===== config.mk =====
export PLATFORM = asap7
export DESIGN_NAME = noc_rr_packet_arbiter
export DESIGN_NICKNAME = d
export VERILOG_FILES = /design/src/rtl/noc_rr_packet_arbiter.sv
export SDC_FILE = /design/constraint.sdc
export NUM_CORES = 1
export LEC_CHECK = 0
export ABC_CLOCK_PERIOD_IN_PS = 660
export BUFFER_PORTS_ARGS = -buffer_cell BUFx2_ASAP7_75t_R
export CORE_MARGIN = 1
export CORE_UTILIZATION = 39
export CORNER = BC
export DETAILED_ROUTE_END_ITERATION = 12
export HOLD_SLACK_MARGIN = 15.0
export SLEW_MARGIN = 5
export SYNTH_ARGS = -nofsm -noshare
export SYNTH_HDL_FRONTEND = slang
export SYNTH_SLANG_ARGS = --single-unit

===== constraint.sdc =====
# times in ps, capacitances in fF
create_clock -name clk -period 660 [get_ports clk]
set_clock_uncertainty 5 [all_clocks]
set_input_delay 132 -clock clk [delete_from_list [all_inputs] [get_ports clk]]
set_output_delay 132 -clock clk [all_outputs]
set_load 5 [all_outputs]

===== src/rtl/noc_rr_packet_arbiter.sv =====
// N-input round-robin output-port arbiter for the NoC crossbar.
// Holds each grant for a whole packet; an optional watchdog frees stalled grants.
module noc_rr_packet_arbiter #(
    parameter int                NUM_PORTS   = 5,
    parameter int                LEN_W       = 12,
    parameter int                TYPE_W      = 3,
    parameter logic [TYPE_W-1:0] HEADER_CODE = 3'b001,
    parameter int                MAX_HOLD    = 0
) (
    input  logic                          clk,
    input  logic                          rst,
    input  logic [NUM_PORTS-1:0]          req,
    input  logic [NUM_PORTS*TYPE_W-1:0]   flit_type,
    input  logic [NUM_PORTS*LEN_W-1:0]    length,
    input  logic                          xfer,
    output logic [NUM_PORTS-1:0]          grant,
    output logic                          idle,
    output logic [$clog2(NUM_PORTS)-1:0]  grant_idx,
    output logic                          wd_abort
);

    localparam int IDX_W   = $clog2(NUM_PORTS);
    localparam int STALL_W = ($clog2(MAX_HOLD + 1) > 1) ? $clog2(MAX_HOLD + 1) : 1;

    typedef enum logic {
        S_IDLE,
        S_BUSY
    } state_t;

    state_t               state_q, state_d;
    logic [NUM_PORTS-1:0] grant_q, grant_d;
    logic                 idle_q, idle_d;
    logic [IDX_W-1:0]     grant_idx_q, grant_idx_d;
    logic                 wd_abort_q, wd_abort_d;
    logic [LEN_W-1:0]     len_q, len_d;
    logic [LEN_W-1:0]     flit_cnt_q, flit_cnt_d;
    logic [STALL_W-1:0]   stall_cnt_q, stall_cnt_d;

    logic                 win_found;
    logic [IDX_W-1:0]     win_idx;
    logic [TYPE_W-1:0]    win_type;
    logic [LEN_W-1:0]     win_len;
    logic [LEN_W-1:0]     win_len_eff;
    logic                 cur_req;
    logic                 tail;
    logic                 wd_hit;
    logic                 release_now;

    // Scan farthest-to-nearest so the nearest requester after grant_idx wins.
    always_comb begin
        win_found = 1'b0;
        win_idx   = '0;
        for (int k = NUM_PORTS; k >= 1; k--) begin
            int p;
            p = (int'(grant_idx_q) + k) % NUM_PORTS;
            if (req[IDX_W'(p)]) begin
                win_found = 1'b1;
                win_idx   = IDX_W'(p);
            end
        end
    end

    // Non-header winners and zero lengths are treated as single-flit packets.
    always_comb begin
        win_type = flit_type[win_idx*TYPE_W +: TYPE_W];
        win_len  = length[win_idx*LEN_W +: LEN_W];
        if (win_type != HEADER_CODE || win_len == '0) begin
            win_len_eff = LEN_W'(1);
        end else begin
            win_len_eff = win_len;
        end
    end

    always_comb begin
        cur_req     = req[grant_idx_q];
        tail        = xfer && ((flit_cnt_q + LEN_W'(1)) == len_q);
        wd_hit      = (MAX_HOLD != 0) && !xfer
                      && ((int'(stall_cnt_q) + 1) == MAX_HOLD);
        release_now = tail || !cur_req || wd_hit;
    end

    always_comb begin
        state_d     = state_q;
        grant_d     = grant_q;
        idle_d      = idle_q;
        grant_idx_d = grant_idx_q;
        wd_abort_d  = 1'b0;
        len_d       = len_q;
        flit_cnt_d  = flit_cnt_q;
        stall_cnt_d = stall_cnt_q;

        case (state_q)
            S_IDLE: begin
                if (win_found) begin
                    state_d     = S_BUSY;
                    grant_d     = NUM_PORTS'(1) << win_idx;
                    idle_d      = 1'b0;
                    grant_idx_d = win_idx;
                    len_d       = win_len_eff;
                    flit_cnt_d  = '0;
                    stall_cnt_d = '0;
                end
            end
            S_BUSY: begin
                if (xfer) begin
                    flit_cnt_d  = flit_cnt_q + LEN_W'(1);
                    stall_cnt_d = '0;
                end else if (stall_cnt_q != '1) begin
                    stall_cnt_d = stall_cnt_q + STALL_W'(1);
                end
                if (release_now) begin
                    wd_abort_d = wd_hit && cur_req;
                    if (win_found) begin
                        grant_d     = NUM_PORTS'(1) << win_idx;
                        grant_idx_d = win_idx;
                        len_d       = win_len_eff;
                        flit_cnt_d  = '0;
                        stall_cnt_d = '0;
                    end else begin
                        state_d = S_IDLE;
                        grant_d = '0;
                        idle_d  = 1'b1;
                    end
                end
            end
            default: begin
                state_d = S_IDLE;
                grant_d = '0;
                idle_d  = 1'b1;
            end
        endcase
    end

    always_ff @(posedge clk) begin
        if (rst) begin
            state_q     <= S_IDLE;
            grant_q     <= '0;
            idle_q      <= 1'b1;
            grant_idx_q <= IDX_W'(NUM_PORTS - 1);
            wd_abort_q  <= 1'b0;
            len_q       <= LEN_W'(1);
            flit_cnt_q  <= '0;
            stall_cnt_q <= '0;
        end else begin
            state_q     <= state_d;
            grant_q     <= grant_d;
            idle_q      <= idle_d;
            grant_idx_q <= grant_idx_d;
            wd_abort_q  <= wd_abort_d;
            len_q       <= len_d;
            flit_cnt_q  <= flit_cnt_d;
            stall_cnt_q <= stall_cnt_d;
        end
    end

    assign grant     = grant_q;
    assign idle      = idle_q;
    assign grant_idx = grant_idx_q;
    assign wd_abort  = wd_abort_q;

endmodule


Word level (Yosys, flattened, before mapping)

Index checks and enable logic that the tools add are counted.
W data, S select, Z words.

Register bits: 34
Output and inout port bits: 10
Logic and storage cells: 91
Input bits: 83

Equality and inequality tests: 5
Divide/modulo/power cells: 5
Reduce and logical (&&, ||, !) cells: 7
Bitwise logic cells: 1
Mux-type cells: 50
Shifts and indexed selects: 3
Add/sub/neg operators: 6
Multipliers: 2
Magnitude comparators: 6

Operators by type and width:

| kind                    | number |
|---|---|
| $mod A32 B4 Y32 const B | 5 |
| $mux W12                | 7 |
| $shiftx A60 B8 Y12      | 1 |
| $pmux W12 S2            | 2 |
| $lt A3 B5 Y1 const B    | 5 |
| $mux W1                 | 21 |
| $mux W3                 | 7 |
| $bmux W1 S3             | 6 |
| $mux W5                 | 3 |
| $shiftx A15 B6 Y3       | 1 |
| $add A12 B1 Y12 const B | 1 |
| $eq A12 B12 Y1          | 1 |
| $logic_not A12 Y1       | 1 |
| $mul A3 B2 Y5 const B   | 2 |
| $pmux W5 S2             | 1 |
| $add A3 B2 Y4 const B   | 2 |
| $add A3 B3 Y4 const B   | 2 |
| $pmux W3 S2             | 1 |
| $shl A1 B3 Y5 const A   | 1 |
| $add A3 B1 Y4 const B   | 1 |
| $lt A3 B4 Y1 const B    | 1 |
| $ne A2 B2 Y1 const B    | 2 |
| $pmux W1 S2             | 2 |
| $ne A3 B1 Y1 const B    | 1 |
| 7 further kinds         | 8 |

Longest topological paths before layout

Depth after elaboration: 18
Depth in mapped cells: 17
Depth with buffers taken out: 12

Least setup slack after synthesis

OpenSTA, ideal clock, no wires.

Path type: input to register
Start: in req[0]
End: reg len_q[0]
Cell stages on the path: 14
Path slack: 222.6 ps
Library setup time: 15.1 ps
Path buffers: 2
Arrival time: 417.3 ps
Cells stage by stage: AND2x2 -> AO21x1 -> AO221x1 -> AO32x1 -> OR5x1 -> OA21x2 -> BUFx6f -> OA21x2 -> BUFx6f -> AO22x1 -> OAI22x1 -> AND4x1 -> AND5x1 -> OA33x2

Cells in the longest elaborated chain, start to end: 16

Ends and longest elaborated chain:

| item                                                           | RTL line | source |
|---|---|---|
| start, declared                                                | 12       | `input logic [NUM_PORTS-1:0] req,` |
| $bmux W1 S3                                                    | 56       | `if (req[IDX_W'(p)]) begin` |
| $mux W1 (implied by the code) (2 in a row)                     | 56       |  |
| $mux W3 (5 in a row)                                           | 56       |  |
| $mul A3 B2 Y5                                                  | 65, 66   |  |
| $shiftx A60 B8 Y12 / $shiftx A15 B6 Y3 (equally long branches) | 66, 65   |  |
| $logic_not A12 Y1 / $ne A3 B1 Y1 (equally long branches)       | 67       | `if (win_type != HEADER_CODE \|\| win_len == '0) begin` |
| $logic_or A1 B1 Y1                                             | 67       |  |
| $mux W12                                                       | 67       |  |
| $mux W12                                                       | 94, 113  |  |
| $mux W12                                                       | 111      | `if (release_now) begin` |
| $pmux W12 S2                                                   | 92       | `case (state_q)` |
| end signal, assigned                                           | 150      | `len_q <= len_d;` |
| end, declared                                                  | 35       | `logic [LEN_W-1:0] len_q, len_d;` |

Several ways; a longest one is shown, not always the timed one. The select of a mux whose other input is x is not followed.
A chain may end at the register's enable or synchronous reset.

Final worst setup path

Start: reg grant_idx_q[1], in the netlist grant_idx[1]
End: reg len_q[0]

Cells in the longest elaborated chain, start to end: 18

Ends and longest elaborated chain:

| item                                                           | RTL line | source |
|---|---|---|
| start, declared                                                | 33       | `logic [IDX_W-1:0] grant_idx_q, grant_idx_d;` |
| start signal, assigned                                         | 139      | `grant_idx_q <= IDX_W'(NUM_PORTS - 1);` |
| start signal, assigned                                         | 148      | `grant_idx_q <= grant_idx_d;` |
| $add A3 B3 Y4                                                  | 55       | `p = (int'(grant_idx_q) + k) % NUM_PORTS;` |
| $mod A32 B4 Y32                                                | 55       |  |
| $bmux W1 S3                                                    | 56       |  |
| $mux W1 (implied by the code) (2 in a row)                     | 56       |  |
| $mux W3 (5 in a row)                                           | 56       |  |
| $mul A3 B2 Y5                                                  | 65, 66   |  |
| $shiftx A60 B8 Y12 / $shiftx A15 B6 Y3 (equally long branches) | 66, 65   |  |
| $logic_not A12 Y1 / $ne A3 B1 Y1 (equally long branches)       | 67       |  |
| $logic_or A1 B1 Y1                                             | 67       |  |
| $mux W12                                                       | 67       |  |
| $mux W12                                                       | 94, 113  |  |
| $mux W12                                                       | 111      |  |
| $pmux W12 S2                                                   | 92       |  |

Several ways; a longest one is shown, not always the timed one. The select of a mux whose other input is x is not followed.

==> metrics <==
status completed; number of max-cap violations 0; first-pass GRT wire length 1.839 mm; worst flop-to-flop path endpoint len_q[0]; M4 Wirelength 107 um; final setup fails 0; Post-CTS Setup Bufs 0; R2R Setup Slk 175 ps; Post-Syn Area 47.58 um2; RSZ-0062 raised after global routing no; Inserted Diodes 0; Slew @ Worst Pin 191.5 ps; DR pass1 iterations 4; Mapped Cells 388; CTS Hold Bufs 0; area grow syn2layout 14.95%; CP Launch Point grant_idx[1]; final hold violations 0; # fillers 651; final net count 541; cts bufs inserted 5; critical path endpoint category register; Reg area 9.914 um2; Max VDD drop 0.004892 V; IO Count 93; sw frac 0.4901; total grt overflow 0; layout cell share with drive strength beyond 1 0.4161; core area 119.0 um2; Max FO, Critical Path 23; Period minus WS final 485.1 ps; CP Data Required Time 689 ps; Placer Congestion 0.5637; DR vias/cell 7.635; Slew Viols, Final 0; Max Used Layer M5; Clk pwr share 0.057; Final Cycle Share 0.7351; CTS sink cnt 34; clk buf depth 2; clk root buf BUFx4; Comb power frac 0.792; pwr dens 16800 nW/um2; Reg clk slew, reported paths 17 ps; cells on worst reg2reg path 12; Yosys Warn Count 1; Seq cells post-synth 34; post-synth cell types 45; clock latency on the worst-skew pair 42 ps; total leakage power 32.15 nW; DRT M2 WL 426 um; CP Capture Point len_q[0]; drt initial violations 108; Antenna Nets Post-Route 0; Sequential Power Share 0.151; site row count 40; number of port buffers 91; Sum Neg Setup Slack 0 ps; syn_nets 471; internal power 0.4686 mW; Die W 13.04 um; final hold slack 31.92 ps; worst r2r src grant_idx[1]; initial core utilization 0.3999; Main synth FF type DFFHQNx1; DIE AREA 170.1 um2; crit path DAT 514 ps; H-tree depth 2; GRT Overall Usage 0.08369; Post-Route WL 1.199 mm; post-CTS sizing 0; Setup CP Type reg -> reg; asr flop ratio synth 0; dpl hpwl 962.7 um; largest net degree at the start of global routing 24; vias 4115; Fmax 2061 MHz; Sw Pwr 0.4504 mW; drt drc 0; routed wl M3 593 um; Mean Syn Cell Area 0.1226 um2; worst min-delay path class reg -> reg; CP startpoint kind register; sequential share of the synthesized area 0.2084; TritonCTS clock tree done; slew margin rel. 0.4015; die height 13.04 um; vias in the first global route 3949; routed len/inst 2.224 um; multi-input logic area 33.46 um2
[placed cells by master, fill, tap and decap left out, types with 2 or more instances in the layout]
cell and n:
AND2x2 26, AND3x1 13, AND4x1 15, AO21x1 26
AO221x1 16, AO22x1 9, AO32x1 5, AOI211x1 5
AOI21x1 7, AOI221x1 5, AOI22x1 5, BUFx2 91
BUFx4 5, DFFHQNx1 34, INVx1 32, INVx3 3
NAND2x1 16, NOR2x1 16, OA211x2 11, OA21x2 14
OA31x2 2, OA33x2 2, OAI21x1 11, OAI22x1 22
OR2x2 9, OR3x1 16, OR4x1 4, OR5x1 6
XNOR2x1 3, XNOR2x2 9, XOR2x2 8
[worst max-delay path, stage by stage (launching register included)]
cell,delay (ps)
DFFHQNx1,88
INVx1,72
AND3x1,33
AOI221x1,18
AO33x2,35
OR5x1,38
OA21x2,30
OA21x2,31
AO22x1,29
OAI22x1,14
AND4x1,26
AND5x1,28
OA33x2,19
[through the flow]
step	util	setup slack [ps]	cells	power [mW]	cell area (um2)
after CTS	0.4597	180.2	539	0.9182	54.69
after floorplan	-	222.6	388	0.8358	47.57
final	0.4597	174.9	539	0.9190	54.69
after global placement	0.4532	178.5	531	0.8663	53.92
after global routing	0.4597	162.3	539	0.9523	54.69
after detailed placement	0.4532	177.1	531	0.8676	53.92
[kinds of logic (layout without fill, tap and decap cells)]
kind of cell             count (synthesis)  after routing  share of synthesized area
flip-flops                              34             34                     0.2084
AO/OA/AOI/OAI                          144            144                     0.3861
XOR/XNOR                                20             20                    0.06834
adder cells (fa/ha/maj)                  1              1                   0.002758
other                                    1              1                  0.0009194
buffers and inverters                   62            133                    0.08734
AND/OR/NAND/NOR                        126            126                     0.2461
[layer usage]
metal  up-vias  GRT usage
M6           0          0
M4          79    0.02667
M3         261     0.1796
M7           -          0
M1        1586          -
M2        2189     0.1764
M5           0    0.02238
[power by group through the flow]
stage	sequential (mW)	combinational, mW	clock [mW]
CTS	0.139	0.727	0.0523
finish	0.139	0.728	0.0522
floorplan	0.121	0.715	0
detailed placement	0.142	0.726	0
global placement	0.142	0.724	0
global route	0.141	0.757	0.0547
[cells in the mapped netlist (13+ instances only)]
cell type | number | share of area
NAND2x1 | 16 | 0.029
BUFx2 | 16 | 0.025
DFFHQNx1 | 34 | 0.21
AND4x1 | 15 | 0.032
OA21x2 | 14 | 0.030
AND2x2 | 26 | 0.048
OR3x1 | 16 | 0.029
AND3x1 | 13 | 0.024
INVx1 | 32 | 0.029
NOR2x1 | 16 | 0.029
AO21x1 | 26 | 0.048
OAI22x1 | 22 | 0.067
AO221x1 | 16 | 0.049
[worst min path at each step]
stage | endpoint | cells past startpoint | slack (ps) | from
after floorplan | len_q[7] | 1 | 31 | len_q[7]
after global placement | len_q[7] | 1 | 32 | len_q[7]
after detailed placement | len_q[8] | 1 | 32 | len_q[8]
after CTS | len_q[8] | 1 | 32 | len_q[8]
after global routing | len_q[7] | 1 | 34 | len_q[7]
final | len_q[8] | 1 | 32 | len_q[8]
[state kept, by name, summed over array words and instances (netlist names)]
name,flops
grant_idx,3
state_q,1
grant,5
flit_cnt_q,12
idle,1
len_q,12
[layout make-up]
| cell class | instances | share of cell area |
|---|---|---|
| Timing Repair Buffer | 91 | 0.1213 |
| Tap cell | 80 | 0.04266 |
| Clock inverter | 2 | 0.002666 |
| Sequential cell | 34 | 0.1813 |
| Inverter | 34 | 0.02799 |
| Clock buffer | 6 | 0.01146 |
| Tie cell | 1 | 0.0007998 |
| Multi-Input combinational cell | 291 | 0.6118 |
No activity file was read; power rests on OpenSTA's default activity.
